File: src/rtl/audio_pwm_out.sv
// Sample-stream sink: paces sample requests, scales each sample by BCD volume, drives an 8-bit PWM pin.
// Latency: capture on the tick edge, scaled sample lands in pending 10 edges later; duty follows on the next PWM wrap.
// Backpressure: none upstream; ticks arriving while a scale op is in flight are dropped and the op completes.
module audio_pwm_out #(
    parameter int unsigned SAMPLE_DIV = 6250
) (
    input  logic       clk,
    input  logic       reset,
    input  logic       play,
    input  logic [7:0] sample,
    input  logic [3:0] volume1,
    input  logic [3:0] volume0,
    output logic       sample_req,
    output logic       busy,
    output logic       pwm_out
);

    localparam logic [15:0] DIV_LAST = 16'(SAMPLE_DIV - 1);

    typedef enum logic [1:0] {
        IDLE = 2'd0,
        LOAD = 2'd1,
        MUL  = 2'd2,
        DONE = 2'd3
    } state_t;

    state_t      state_q, state_d;
    logic [15:0] div_cnt_q;
    logic        tick;

    logic [7:0]  centered_q;
    logic [6:0]  vol_q;
    logic [14:0] mcand_q;
    logic [7:0]  mplier_q;
    logic        sign_q;
    logic [14:0] acc_q;
    logic [2:0]  bit_cnt_q;
    logic [7:0]  pending_q;

    logic [7:0]  pwm_cnt_q;
    logic [7:0]  duty_q;
    logic        pwm_out_q;

    logic [3:0]  v1_clamped, v0_clamped;
    logic [6:0]  vol_now;
    logic [7:0]  gain_sum, gain;
    logic [7:0]  mag;
    logic [14:0] prod;

    assign tick = (div_cnt_q == 16'd0);

    // Non-BCD digits saturate to 9 so the volume never exceeds 99.
    assign v1_clamped = (volume1 > 4'd9) ? 4'd9 : volume1;
    assign v0_clamped = (volume0 > 4'd9) ? 4'd9 : volume0;
    assign vol_now    = 7'(v1_clamped) * 7'd10 + 7'(v0_clamped);

    // vol*(1 + 1/4 + 1/16) approximates vol*128/99, so 99 maps to unity (clamped at 128).
    assign gain_sum = {1'b0, vol_q} + {3'b000, vol_q[6:2]} + {5'b00000, vol_q[6:4]};
    assign gain     = (gain_sum > 8'd128) ? 8'd128 : gain_sum;

    // |centered|; 0x80 (-128) correctly yields 128 as an unsigned byte.
    assign mag = centered_q[7] ? (8'd0 - centered_q) : centered_q;

    // |product| <= 16384, so a 15-bit two's-complement value holds it (including -16384);
    // bits [14:7] are then exactly the floor-toward-minus-infinity divide by 128.
    assign prod = sign_q ? (15'd0 - acc_q) : acc_q;

    // Free-running sample-period divider, independent of play.
    always_ff @(posedge clk or negedge reset) begin
        if (!reset) begin
            div_cnt_q <= DIV_LAST;
        end else if (tick) begin
            div_cnt_q <= DIV_LAST;
        end else begin
            div_cnt_q <= div_cnt_q - 16'd1;
        end
    end

    // FSM state register.
    always_ff @(posedge clk or negedge reset) begin
        if (!reset) begin
            state_q <= IDLE;
        end else begin
            state_q <= state_d;
        end
    end

    // FSM next-state: one capture per tick, then a fixed 10-cycle scale sequence.
    always_comb begin
        state_d = state_q;
        case (state_q)
            IDLE:    if (tick && play) state_d = LOAD;
            LOAD:    state_d = MUL;
            MUL:     if (bit_cnt_q == 3'd7) state_d = DONE;
            DONE:    state_d = IDLE;
            default: state_d = IDLE;
        endcase
    end

    // FSM outputs: request only when a tick is actually accepted.
    always_comb begin
        sample_req = 1'b0;
        busy       = 1'b0;
        case (state_q)
            IDLE:     sample_req = tick & play;
            LOAD,
            MUL:      busy = 1'b1;
            default: ;
        endcase
    end

    // Scaling datapath: capture, operand load, LSB-first shift-add, signed rescale into pending.
    always_ff @(posedge clk or negedge reset) begin
        if (!reset) begin
            centered_q <= 8'h00;
            vol_q      <= 7'd0;
            mcand_q    <= 15'd0;
            mplier_q   <= 8'd0;
            sign_q     <= 1'b0;
            acc_q      <= 15'd0;
            bit_cnt_q  <= 3'd0;
            pending_q  <= 8'h80;
        end else begin
            case (state_q)
                IDLE: begin
                    if (tick) begin
                        if (play) begin
                            centered_q <= sample ^ 8'h80;
                            vol_q      <= vol_now;
                        end else begin
                            pending_q  <= 8'h80;
                        end
                    end
                end
                LOAD: begin
                    mcand_q   <= {7'd0, mag};
                    mplier_q  <= gain;
                    sign_q    <= centered_q[7];
                    acc_q     <= 15'd0;
                    bit_cnt_q <= 3'd0;
                end
                MUL: begin
                    if (mplier_q[0]) begin
                        acc_q <= acc_q + mcand_q;
                    end
                    mcand_q   <= mcand_q << 1;
                    mplier_q  <= mplier_q >> 1;
                    bit_cnt_q <= bit_cnt_q + 3'd1;
                end
                DONE: begin
                    pending_q <= prod[14:7] + 8'd128;
                end
                default: ;
            endcase
        end
    end

    // PWM: duty only reloads at the period boundary so a period is never cut mid-way.
    always_ff @(posedge clk or negedge reset) begin
        if (!reset) begin
            pwm_cnt_q <= 8'd0;
            duty_q    <= 8'h80;
            pwm_out_q <= 1'b0;
        end else begin
            pwm_cnt_q <= pwm_cnt_q + 8'd1;
            if (pwm_cnt_q == 8'hFF) begin
                duty_q <= pending_q;
            end
            pwm_out_q <= (pwm_cnt_q < duty_q);
        end
    end

    assign pwm_out = pwm_out_q;

endmodule

File: config.mk
export PLATFORM = asap7
export DESIGN_NAME = audio_pwm_out
export DESIGN_NICKNAME = d
export VERILOG_FILES = /design/src/rtl/audio_pwm_out.sv
export SDC_FILE = /design/constraint.sdc
export NUM_CORES = 1
export LEC_CHECK = 0
export ABC_CLOCK_PERIOD_IN_PS = 545
export BUFFER_PORTS_ARGS = -buffer_cell BUFx2_ASAP7_75t_R
export CAP_MARGIN = 0
export CORE_ASPECT_RATIO = 0.8
export CORE_MARGIN = 1
export CORE_UTILIZATION = 35
export CORNER = TC
export CTS_CLUSTER_DIAMETER = 15
export CTS_CLUSTER_SIZE = 8
export DETAILED_ROUTE_END_ITERATION = 7
export PLACE_DENSITY = 0.64
export REMOVE_ABC_BUFFERS = 1
export SLEW_MARGIN = 0
export SYNTH_ARGS = -nofsm -noshare
export SYNTH_HDL_FRONTEND = slang
export SYNTH_SLANG_ARGS = --single-unit
File: constraint.sdc
# times in ps, capacitances in fF
create_clock -name clk -period 545 [get_ports clk]
set_input_delay 0 -clock clk [delete_from_list [all_inputs] [get_ports clk]]
set_output_delay 0 -clock clk [all_outputs]
set_load 2 [all_outputs]
==> qor.yml <==
status:
  outcome: "completed"
route:
  routed_wl_mm: 1.57
  post-route-drc-count: 0
  initialDrtViolationCount: 154
  route.vias.total: 5988
  detailroute.wirelength.m3_um: 722
  first_pass_iters: 4
  vias_per_cell: 6.70
  post_drt_wl_per_cell_um: 1.75
  drt-m2-wl_um: 711
  detailroute.wirelength.m4_um: 115
  drt.antenna.violating_nets: 0
logic_synthesis:
  synth.cell_area_sq_um: 91.4
  synth-seq-cells: 100
  netlist_instances: 622
  synth_largest_area_cell: "DFFASRHQNx1_ASAP7_75t_R"
  synthTopCellsByArea: "DFFASRHQNx1_ASAP7_75t_R, XNOR2x2_ASAP7_75t_R, AO21x1_ASAP7_75t_R"
  synth_cell_types: 43
  yosysTopAreaCellShare_pct: 41.5
  ys_seq_area_share_pct: 41.5
  synth.yosys.warnings: 1
  synth_area_per_cell_sq_um: 0.147
power:
  sequentialPowerShare_pct: 51.3
  reported_leakage_power_uw: 0.0891
  power.net_switching_uw: 90.6
  switching_power_share_of_the_total_pct: 32.3
  peakVddDrop_mv: 1.16
  cellInternalPower_uw: 190
  power.share.clock_pct: 40.3
  power_frac_comb_pct: 8.4
  power-per-cell-area_mw_per_mm2: 2700
hold_path:
  holdCritPathClass: "in -> reg"
clock_tree:
  cts_setup_buffers: 0
  clk-insertion-delay-late_ps: 69
  cts_repair_resize_count: 0
  number_of_levels_the_h_tree_was_split_into: 3
  ctsRootBufferMaster: "BUFx4_ASAP7_75t_R"
  cts_tree: "done"
  number_of_hold_repair_buffers_added_at_the_cts_stage: 56
  cts.sink_count: 100
  cts_buffers: 9
  cts.path.max_buffers: 2
  register_clock_pin_slew_on_the_reported_worst_setup_and_hold_paths_ps: 30
timing:
  setup-violations-final: 0
  finClkSkew_ps: 5.22
  finalWorstPathRequiredPeriod_ps: 489
  slew_headroom_pct: 37.9
  max_freq_mhz: 2040
  final_critical_path_share_of_the_clock_period_pct: 89.7
  worst_tran_pin_value_ps: 199
  final-hold-violation-count: 0
  maxSlewViolCount: 0
  setup_repair_after_global_routing_missed_its_margin: "no"
  fin_tns_setup_ps: 0
die:
  coreArea_sq_um: 258
  floorplan.initialDensity_pct: 35.4
  die_y_extent_um: 16.5
  num_io_pins: 22
  num_rows: 53
  floorplan.die_area_sq_um: 330
  die_width_um: 20.1
global_route:
  total_routing_resource_utilization_after_global_routing_pct: 6.06
  grt_first_pass_wirelength_mm: 2.63
  grt_pass1_vias: 5494
  grt_remaining_overflow: 0
  grt_start_max_net_pins: 52
layout:
  number_of_filler_instances_in_the_final_layout: 1233
  mostFrequentLayoutCells: "DFFASRHQNx1_ASAP7_75t_R, TIEHIx1_ASAP7_75t_R, BUFx2_ASAP7_75t_R"
  final_layout_size_suffix_gt1_share_pct: 34.1
  area_growth_synth_to_finish_pct: 13.5
  antennaDiodeCount: 0
  fin_nets: 811
  postLayoutCoreUtil_pct: 40.2
worst_setup_path:
  worst_ep_arrival_time_ps: 540
  critPathRequiredTime_ps: 596
  setup.worst_path.start_class: "flip-flop"
  slowest_stage: "DFFASRHQNx1_ASAP7_75t_R"
  setup.worst_path.end_class: "flip-flop"
  slowest_delay_ps: 81
  path_cells: "OR2x2 -> FAx1 -> MAJx2 -> NAND2x1 -> OA21x2 -> FAx1 -> MAJx2 -> AOI221x1 -> OA21x2 -> OR3x1 -> AO32x1 -> XNOR2x2 -> AO21x1 -> AO21x1"
  path_max_fanout: 5
  criticalPathCategory: "reg -> reg"
run:
  timing.max_cap.violations: 0
place:
  placed_wire_length_estimate_mm: 1.08
  placement.io_buffers: 21
  gp_congestion: 0.551
-- worst paths after layout --
kind	slack [ps]	depth (start not counted)	end	start
worst max-delay path	56	14	acc_q[13]$_DFFE_PN0P_	mcand_q[0]$_DFFE_PN0P_
max in group asynchronous	412	6	pending_q[7]$_DFFE_PN1P_	reset
worst min-delay path	4	4	vol_q[6]$_DFFE_PN0P_	volume1[1]
min in group asynchronous	15	6	div_cnt_q[0]$_DFF_PN1_	reset
worst max register to register	56	14	acc_q[13]$_DFFE_PN0P_	mcand_q[0]$_DFFE_PN0P_
worst min register to register	55	1	pending_q[2]$_DFFE_PN0P_	pending_q[2]$_DFFE_PN0P_
-- layer usage --
metal	up-vias	share of wire (%)	global-route usage, %
M7	-	0	0
M6	0	0	0
M5	0	1.1	1.02
M4	13	7.3	1.92
M3	210	46	11.3
M2	3441	45	15.5
M1	2324	-	-
-- critical path: cells and delay by family (launching register included) --
family / cells / cell delay (ps)
DFF: 1 / 81
AOI/OAI and AO/OA: 6 / 150
and+or+nand+nor: 3 / 75
adders and majority gates: 4 / 132
xor gates and xnor gates: 1 / 32
-- synthesized netlist by cell type, drive strengths merged --
library cell	instances
OR2	15
AOI21	13
OR4	4
INV	72
NOR2	22
TIEHI	1
AO32	4
MAJ	17
OA211	9
FA	9
OAI21	16
OA222	1
AOI22	1
AND4	11
AND5	4
OR3	19
AOI221	2
XNOR2	33
AO21	50
AND2	20
AO22	8
OAI22	20
OA22	4
XOR2	14
BUF	35
NAND3	2
AO221	5
OA31	2
DFFASRHQN	100
NOR3	2
AO222	2
OA21	37
AND3	29
NAND2	39
-- layout make-up --
| type | count | area [sq um] | area share [%] |
|---|---|---|---|
| clock inverter | 6 | 0.481 | 0.464 |
| clock buffer | 10 | 0.991 | 0.956 |
| sequential | 100 | 37.9 | 36.5 |
| timing repair buffer | 86 | 6.42 | 6.18 |
| tie | 100 | 4.37 | 4.22 |
| multi-input combinational | 414 | 47.3 | 45.6 |
| inverter | 72 | 3.16 | 3.05 |
| tap | 106 | 3.09 | 2.98 |
-- logic make-up after synthesis --
group | share of synthesized area [%]
AOI/OAI and AO/OA | 21.8
and+or+nand+nor | 17.2
buffers and inverters | 6.72
DFF | 41.5
xor gates and xnor gates | 8.25
adders and majority gates | 4.45
other | 0.0479
-- flip-flops by register name, indices dropped and copies added (netlist names) --
| register | flops |
|---|---|
| sign_q | 1 |
| pwm_cnt_q | 8 |
| mplier_q | 8 |
| centered_q | 8 |
| vol_q | 7 |
| pwm_out | 1 |
| state_q | 2 |
| acc_q | 15 |
| duty_q | 8 |
| div_cnt_q | 16 |
| bit_cnt_q | 3 |
| mcand_q | 15 |
| pending_q | 8 |
-- through the flow --
step	power [uW]	cells	setup WS, ps	hold WS, ps	instance area [sq um]
final	280	894	56.0	4.50	104
after global routing	291	894	40.4	1.49	104
after CTS	284	894	57.1	1.85	104
after detailed placement	167	822	63.3	25.0	98.2
after global placement	167	822	67.3	24.8	98.2
after floorplan	159	686	76.8	-26.7	92.7
-- power by group through the flow --
| stage | registers, uW | logic, uW | clock network (uW) |
|---|---|---|---|
| global route | 144 | 25.4 | 122 |
| detailed placement | 149 | 17.8 | 0 |
| CTS | 144 | 23.5 | 116 |
| finish | 144 | 23.6 | 113 |
| global placement | 149 | 17.7 | 0 |
| floorplan | 149 | 9.68 | 0 |
Power figures use the tool's default switching activity.
